--- config.mk ---
export PLATFORM = ihp-sg13g2
export DESIGN_NAME = cv32e41s_lsu_resp_unit
export DESIGN_NICKNAME = d
export VERILOG_FILES = /design/src/rtl/cv32e41s_lsu_resp_unit.sv
export SDC_FILE = /design/constraint.sdc
export NUM_CORES = 1
export LEC_CHECK = 0
export ABC_AREA = 1
export BUFFER_PORTS_ARGS = -buffer_cell sg13g2_buf_2
export CAP_MARGIN = 5
export CORE_MARGIN = 24
export CORE_UTILIZATION = 40
export CTS_CLUSTER_DIAMETER = 60
export DETAILED_ROUTE_END_ITERATION = 6
export PLACE_DENSITY_LB_ADDON = 0.25
export SLEW_MARGIN = 5
export SYNTH_ARGS = -nofsm -noshare
export SYNTH_HDL_FRONTEND = slang
export SYNTH_SLANG_ARGS = --single-unit
--- constraint.sdc ---
create_clock -name clk -period 1.7 [get_ports clk]
set_input_delay 0.34 -clock clk [delete_from_list [all_inputs] [get_ports clk]]
set_output_delay 0.34 -clock clk [all_outputs]
set_load 0.005 [all_outputs]
--- src/rtl/cv32e41s_lsu_resp_unit.sv ---
// cv32e41s_lsu_resp_unit
//   Response side of the LSU. It keeps in-order data-bus transactions that EX
//   issued and captures their OBI responses. Requests blocked by the MPU or a
//   watchpoint never reach the bus, so this block supplies their responses
//   itself. Split misaligned loads are aligned, extended and merged here. WB
//   receives one response per sub-operation over a valid/ready handshake.
//
// Ports
//   clk, rst_n              clock, synchronous active-low reset
//   req_*                   sub-operation issued from EX (valid/ready)
//   bus_rvalid_i/rdata/err  OBI response channel
//   lsu_*                   response to WB (valid/ready, data, error, status)
//   cnt_o, busy_o           occupancy of the outstanding-transaction FIFO

package cv32e41s_lsu_resp_pkg;

    typedef enum logic [1:0] {
        MPU_OK       = 2'b00,
        MPU_RE_FAULT = 2'b01,
        MPU_WR_FAULT = 2'b10
    } mpu_status_e;

    typedef struct packed {
        logic        bus;
        logic        we;
        logic [1:0]  typ;
        logic        sext;
        logic [1:0]  offset;
        logic        split_first;
        logic        split_second;
        mpu_status_e mpu_status;
        logic [31:0] wpt_match;
        logic        done;
        logic [31:0] rdata;
        logic        err;
    } lsu_entry_t;

endpackage

module cv32e41s_lsu_resp_unit
    import cv32e41s_lsu_resp_pkg::*;
#(
    parameter int DEPTH = 2
) (
    input  logic                       clk,
    input  logic                       rst_n,

    input  logic                       req_valid_i,
    output logic                       req_ready_o,
    input  logic                       req_bus_i,
    input  logic                       req_we_i,
    input  logic [1:0]                 req_type_i,
    input  logic                       req_sext_i,
    input  logic [1:0]                 req_offset_i,
    input  logic                       req_split_first_i,
    input  logic                       req_split_second_i,
    input  mpu_status_e                req_mpu_status_i,
    input  logic [31:0]                req_wpt_match_i,

    input  logic                       bus_rvalid_i,
    input  logic [31:0]                bus_rdata_i,
    input  logic                       bus_err_i,

    output logic                       lsu_valid_o,
    input  logic                       lsu_ready_i,
    output logic [31:0]                lsu_rdata_o,
    output logic                       lsu_err_o,
    output mpu_status_e                lsu_mpu_status_o,
    output logic [31:0]                lsu_wpt_match_o,

    output logic [$clog2(DEPTH):0]     cnt_o,
    output logic                       busy_o
);

    localparam int PW = $clog2(DEPTH);
    localparam int CW = PW + 1;

    lsu_entry_t         ent_q [DEPTH];
    lsu_entry_t         ent_d [DEPTH];
    logic [PW-1:0]      wptr_q, wptr_d;
    logic [PW-1:0]      rptr_q, rptr_d;
    logic [PW-1:0]      rsp_ptr_q, rsp_ptr_d;
    logic [CW-1:0]      count_q, count_d;
    logic [31:0]        agg_q, agg_d;

    lsu_entry_t         head;
    lsu_entry_t         new_ent;
    logic               empty;
    logic               full;
    logic               push;
    logic               pop;
    logic               rsp_legal;
    logic               rsp_accept;
    logic [4:0]         sh_first;
    logic [5:0]         sh_second;
    logic [31:0]        w_first;
    logic [31:0]        w_aligned;
    logic [31:0]        w_ext;

    assign head  = ent_q[rptr_q];
    assign empty = (count_q == '0);
    assign full  = (count_q == CW'(DEPTH));

    // Blocked entries produce their response at push time, so they may only
    // enter an empty FIFO; otherwise they would overtake pending bus responses.
    assign req_ready_o = !full && (req_bus_i || empty);
    assign push        = req_valid_i && req_ready_o;

    assign lsu_valid_o = !empty && head.done;
    assign pop         = lsu_valid_o && lsu_ready_i;

    // When the FIFO is full, rsp_ptr == wptr still has a pending entry unless
    // that entry has already responded. Responses while empty are stale (for
    // example left over from before a reset) and are dropped.
    assign rsp_legal  = !empty && ((rsp_ptr_q != wptr_q) || full) && !ent_q[rsp_ptr_q].done;
    assign rsp_accept = bus_rvalid_i && rsp_legal;

    // Alignment of the head entry data
    assign sh_first  = {head.offset, 3'b000};
    assign sh_second = 6'd32 - {1'b0, head.offset, 3'b000};
    assign w_first   = head.rdata >> sh_first;

    always_comb begin
        w_aligned = w_first;
        if (head.split_second) begin
            w_aligned = (head.rdata << sh_second) | agg_q;
        end
    end

    always_comb begin
        w_ext = w_aligned;
        unique case (head.typ)
            2'b00:   w_ext = {{24{head.sext & w_aligned[7]}},  w_aligned[7:0]};
            2'b01:   w_ext = {{16{head.sext & w_aligned[15]}}, w_aligned[15:0]};
            default: w_ext = w_aligned;
        endcase
    end

    assign lsu_rdata_o      = (!empty && !head.we) ? w_ext : 32'h0;
    assign lsu_err_o        = !empty && head.err;
    assign lsu_mpu_status_o = empty ? MPU_OK : head.mpu_status;
    assign lsu_wpt_match_o  = empty ? 32'h0  : head.wpt_match;
    assign cnt_o            = count_q;
    assign busy_o           = !empty;

    always_comb begin
        new_ent              = '0;
        new_ent.bus          = req_bus_i;
        new_ent.we           = req_we_i;
        new_ent.typ          = req_type_i;
        new_ent.sext         = req_sext_i;
        new_ent.offset       = req_offset_i;
        new_ent.split_first  = req_split_first_i;
        new_ent.split_second = req_split_second_i;
        new_ent.mpu_status   = req_bus_i ? MPU_OK : req_mpu_status_i;
        new_ent.wpt_match    = req_bus_i ? 32'h0  : req_wpt_match_i;
        new_ent.done         = !req_bus_i;
        new_ent.rdata        = 32'h0;
        new_ent.err          = 1'b0;
    end

    always_comb begin
        ent_d     = ent_q;
        wptr_d    = wptr_q;
        rptr_d    = rptr_q;
        rsp_ptr_d = rsp_ptr_q;
        count_d   = count_q;
        agg_d     = agg_q;

        if (pop) begin
            ent_d[rptr_q].done = 1'b0;
            rptr_d             = rptr_q + PW'(1);
            // Blocked or errored first halves still feed the aggregate.
            if (head.split_first) begin
                agg_d = w_first;
            end
        end

        if (push) begin
            ent_d[wptr_q] = new_ent;
            wptr_d        = wptr_q + PW'(1);
            if (!req_bus_i) begin
                rsp_ptr_d = rsp_ptr_q + PW'(1);
            end
        end

        // A blocked push needs an empty FIFO and an accepted response needs a
        // non-empty one, so the two never advance rsp_ptr together.
        if (rsp_accept) begin
            ent_d[rsp_ptr_q].rdata = bus_rdata_i;
            ent_d[rsp_ptr_q].err   = bus_err_i;
            ent_d[rsp_ptr_q].done  = 1'b1;
            rsp_ptr_d              = rsp_ptr_q + PW'(1);
        end

        unique case ({push, pop})
            2'b10:   count_d = count_q + CW'(1);
            2'b01:   count_d = count_q - CW'(1);
            default: count_d = count_q;
        endcase
    end

    always_ff @(posedge clk) begin
        if (!rst_n) begin
            for (int i = 0; i < DEPTH; i++) begin
                ent_q[i] <= '0;
            end
            wptr_q    <= '0;
            rptr_q    <= '0;
            rsp_ptr_q <= '0;
            count_q   <= '0;
            agg_q     <= '0;
        end else begin
            for (int i = 0; i < DEPTH; i++) begin
                ent_q[i] <= ent_d[i];
            end
            wptr_q    <= wptr_d;
            rptr_q    <= rptr_d;
            rsp_ptr_q <= rsp_ptr_d;
            count_q   <= count_d;
            agg_q     <= agg_d;
        end
    end

`ifndef SYNTHESIS
    // A response with nothing pending is a bus protocol violation.
    always @(posedge clk) begin
        if (rst_n && bus_rvalid_i && !empty) begin
            assert (rsp_legal)
                else $error("lsu_resp_unit: bus response without pending transaction");
        end
    end
`endif

endmodule

* Word level (Yosys, flattened, before mapping)
Cells that the tools add are included.
** Cells by class
- Mux-type cells :: 35
- Reduce and logical (&&, ||, !) cells :: 25
- Multipliers :: 0
- $lt $le $gt $ge :: 6
- Equality and inequality tests :: 6
- Add/sub/neg operators :: 6
- Shift operators :: 2
- Bitwise gates (word level) :: 6
- Divide/modulo/power cells :: 0
** Operators by type and width (number)
- bitwise mux 154 bit :: 5
- two-way mux 154 bit :: 3
- demux 77 bit (select 1 bit) :: 5
- two-way mux 76 bit :: 3
- two-way mux 34 bit :: 5
- two-way mux 32 bit :: 4
- two-way mux 77 bit :: 1
- one-hot mux 32 bit (2 select lines) :: 1
- two-way mux 33 bit :: 1
- OR 32 bit :: 1
- << shifter 32 x 6 -> 32 bit :: 1
- right shift 32 x 5 -> 32 bit :: 1
- logical AND 1 bit :: 12
- greater-or-equal comparator 2 bit, second input constant :: 3
- < comparator 2 x 1 -> 1 bit, second input constant :: 3
- inverter 1 -> 2 bit :: 3
- subtractor 6 x 5 -> 6 bit, first input constant :: 1
- zero test 1 bit :: 5
- == test 2 x 1 -> 1 bit, second input constant :: 2
- == test 2 bit, second input constant :: 2
- zero test 2 bit :: 2
- two-way mux 1 bit :: 4
- two-way mux 2 bit :: 2
- one-hot mux 2 bit (2 select lines) :: 1
- other kinds (9) :: 15
** Word-level totals
- ROM bits :: 0
- Word-level logic and storage cells :: 115
- Memories kept :: 0
- Bits in latches :: 0
- Register bits after elaboration :: 191
- Memory bits (writable) :: 0
- Output and inout bits :: 72

* Logic depth before layout (Yosys ltp)
- Depth after elaboration :: 13
- Gate-level depth with buffers :: 15

* Worst setup path after synthesis
OpenSTA, ideal clock, no wires.
- Path type :: reg-to-output
- Start point :: register rptr_q
- End point :: output lsu_rdata_o[25]
- Path buffers :: 4
- Required time :: 1360 ps
- Cell stages (with the launch flop) :: 15
- Setup slack :: 215 ps
- Arrival :: 1145 ps
- Path through :: dfrbpq_1 buf_16 inv_8 nand2_2 nand2_2 buf_8 nand2_1 nand3_1 nand3_1 nand3_1 buf_8 nand2_2 buf_8 nor2b_2 nor2b_1
** On the way
- Word-level cells in the longest chain between the ends :: 11
- Elaborated cells on any way between the ends :: 17
- Classes of those cells :: add/sub (1); eq/ne (1); shift (2); mux (6); bitwise (4); reduce/logical (3)
** RTL lines
- from (decl) :: RTL line 81 : logic [PW-1:0] rptr_q, rptr_d;
- from (signal assigned) :: RTL line 218 : rptr_q <= rptr_d;
- inverter 1 -> 2 bit (not written as such) (*) :: RTL line 100 : assign head = ent_q[rptr_q];
- two-way mux 76 bit (not written as such) (*) (3 in a row) :: RTL line 100
- subtractor 6 x 5 -> 6 bit :: RTL line 120 : assign sh_second = 6'd32 - {1'b0, head.offset, 3'b000};
- << shifter 32 x 6 -> 32 bit :: RTL line 126 : w_aligned = (head.rdata << sh_second) | agg_q;
- OR 32 bit :: RTL line 126
- two-way mux 32 bit :: RTL line 125 : if (head.split_second) begin
- AND 1 bit (on tied branches) :: RTL line 134, 133
- one-hot mux 32 bit (2 select lines) :: RTL line 132 : unique case (head.typ)
- two-way mux 32 bit (*) :: RTL line 139 : assign lsu_rdata_o = (!empty && !head.we) ? w_ext : 32'h0;
- to (decl) :: RTL line 66 : output logic [31:0] lsu_rdata_o,
Mark *: on every way between the ends. The rest lies on a longest branch, timed or not. The select of a mux whose other input is x is not followed.

* Worst setup path after layout
- Start point :: register rptr_q
- End point :: output lsu_rdata_o[16]
The elaborated chain is that of the path after synthesis.

==> flow_summary_export.csv <==
group,metric,value,unit
floorplan,dieArea,73100,um2
sta,finalSetupViolations,38,
hold_path,min_path_type,"in -> reg",
sta,worst_slew_pin_slew,0.233,ns
worst_setup_path,cp.required,1.36,ns
pwr,power_density,500,nW/um2
worst_setup_path,critPathSlowestCell,"dfrbpq_2",
final_layout,layout_commonest_cell,"buf_1",
sta,rsz0062_at_grt,"true",
sta,slew_headroom,90.7,%
grt,grt_pass1_vias,11700,
placed_design,dpl_cell_area,23700,um2
sta,clock_skew,0.0105,ns
floorplan,die_y,270,um
worst_setup_path,path_cells,"buf_8 > buf_8 > nand2_2 > nand2_2 > buf_2 > buf_2 > nor2_2 > nand2b_1 > nand3_1 > nand3_1 > nand2_2 > buf_2 > nor2b_1 > nor2b_1 > buf_2",
sta,fin_setup_tns,-11.55,ns
worst_setup_path,start_kind,"flip-flop",
clock_network,clk_pin_slew,0.03,ns
status,status,"finished, violations left",
placed_design,dp_hpwl,40400,um
logic_synthesis,synth_cell_types,29,
logic_synthesis,yosysSeqAreaShare,46.8,%
logic_synthesis,ys_ff_latch,189,
clock_network,cts.htree.levels,5,
final_layout,final_cells,2096,
final_layout,area.growth.synth_to_final,38.1,%
floorplan,num_rows,58,
logic_synthesis,synthesis.area,19800,um2
logic_synthesis,post-synth-top-area-fraction,46.8,%
clock_network,tritoncts,"done",
grt,grt_use_total,9.37,%
pwr,ir_drop,19.2,mV
grt,grt_pass1_wl,79900,um
worst_setup_path,endpoint_kind,"output pin",
placed_design,dp_slack,-0.210,ns
final_layout,final_cell_mix,"294 x buf_1, 213 x buf_2, 197 x a21oi_1",
logic_synthesis,synth_warnings,1,
logic_synthesis,synth_top_cell_by_area,"dfrbpq_1",
clock_network,cts.sinks,189,
worst_setup_path,crit_type,"reg -> out",
final_layout,diodes,0,
clock_network,ctsRootBufferMaster,"buf_8",
detailed_routing,drt_iter0_markers,526,
floorplan,die-width,270,um
sta,slew_violations,0,
worst_setup_path,arrival,1.76,ns
worst_setup_path,worstPathMaxFanout,8,
placed_design,placedCellCount,1915,
final_layout,final.fill_count,2782,
worst_setup_path,cpMostUsedCell,"buf_2",
detailed_routing,vias_per_cell,5.52,
final_layout,drive_gt1_share,22.1,%
sta,fmax,476,MHz
grt,grt_max_degree,17,
final_layout,fin_nets,2176,
sta,period_needed,2.10,ns
logic_synthesis,synth_ff_type,"dfrbpq_1",
clock_network,holdBufCountCts,0,
logic_synthesis,syn_avg_cell_area,14.0,um2
clock_network,cts_made_buffers,49,
clock_network,clk_latency,0.38,ns
detailed_routing,vias,11600,
status,failed_checks,"max-fanout violations, negative setup slack",
worst_setup_path,critPathMaxStageDelay,0.19,ns
detailed_routing,totalWireLength,52300,um
job,max_cap_viol_count,0,
final_layout,final_area,27300,um2
sta,hold_violations,0,
placed_design,numPortBuffers,152,
floorplan,taps,0,
sta,fin_crit_sh,124,%
final_layout,final_core_util,56.1,%
detailed_routing,post_drt_wl_per_cell,24.9,um
sta,drv_fanout,1,
detailed_routing,drt_pass1_iterations,4,
floorplan,start_util,40.6,%
detailed_routing,drc,0,
grt,antenna_found_initial,0,
logic_synthesis,synthTopCellsByArea,"dfrbpq_1 47%, a21oi_1 10%, nand2_1 7.9%",
clock_network,cts.path.max_buffers,3,
placed_design,place_congestion,0.535,
floorplan,io_pins,153,
floorplan,core,48700,um2
sta,setup_slack,-0.401,ns
detailed_routing,detail-route-antenna-nets,0,
grt,grt_overflow,0,
pwr,leakage,1.49,uW
logic_synthesis,synthCells,1409,
## cell type report
cell class	count	area, um2	area share [%]
clock inverters	3	16.3	0.0598
repair buffers	565	5540	20.3
clock buffers	49	1500	5.50
tie cells	189	1370	5.02
multi-input cells	998	9010	33.0
inverters	103	619	2.26
flip-flops and latches	189	9260	33.9
## through the flow
step | power (uW) | hold WS, ns
6_report | 13700 | 0.143
5_1_grt | 14200 | 0.106
4_1_cts | 13600 | 0.106
3_5_place_dp | 8950 | 0.283
3_3_place_gp | 8910 | 0.277
2_1_floorplan | 7980 | 0.266
## repair_timing
| item | CTS | global route |
|---|---|---|
| setup endpoints to repair | 87 | 75 |
| setup buffers | 145 | 51 |
| pin swaps | 48 | 41 |
| resized for setup | 108 | 99 |
## sequential cells by signal, indices dropped and copies added, names as in the netlist
name       cells
ent_q        152
agg_q         32
cnt_o          2
rptr_q         1
rsp_ptr_q      1
wptr_q         1
## metal layers
layer   routed length [um]  vias up  part of all wire [%]  global-route usage [%]
Metal5                   6        -                 0.011                       0
Metal4                2000        2                   3.8                   0.401
Metal3               22600      324                    43                    14.7
Metal2               27600     5220                    53                    23.4
Metal1                   -     6018                     -                       -
## synthesized netlist by cell type (2+ instances only)
cell / n
nor2_2: 10
a22oi_1: 28
nand2_2: 15
dfrbpq_1: 189
nand3_1: 92
buf_8: 14
nor2_1: 127
nor2b_2: 19
and2_1: 3
a21oi_1: 220
nor2b_1: 15
and3_1: 3
inv_4: 3
buf_2: 37
nor3_1: 45
inv_2: 6
nand2b_1: 29
nand3b_1: 8
buf_16: 2
nand2_1: 214
a21o_1: 4
o21ai_1: 164
buf_4: 3
inv_1: 93
buf_1: 62
## where the power goes
| group | total, uW | switching (uW) | internal, uW |
|---|---|---|---|
| logic | 2900 | 1640 | 1260 |
| registers | 6510 | 109 | 6400 |
| clock network | 4240 | 1440 | 2800 |
## worst paths after layout
kind	startpoint	end	slack, ns	depth (start not counted)
setup / recovery	rptr_q	lsu_rdata_o[16]	-0.40	15
setup reg to reg	rptr_q	agg_q[7]	-0.34	26
hold / removal	rst_n	cnt_o[0]	0.14	3
hold reg to reg	agg_q[14]	agg_q[14]	0.29	2
## cell families (layout without fill, tap and decap cells)
logic type	Yosys count	in the layout	synth area share, %
other	1	189	0.0367
and+or+nand+nor	581	581	24.3
DFF	189	189	46.8
buffers and inverters	221	720	9.35
AOI/OAI and AO/OA	417	417	19.5
## worst max-delay path: cells and delay by family (launching register included)
family                 cells  cell delay [ns]
buffers and inverters      6             0.57
AND/OR/NAND/NOR            9             0.63
flip-flops                 1             0.19
No activity file was read; power rests on OpenSTA's default activity.
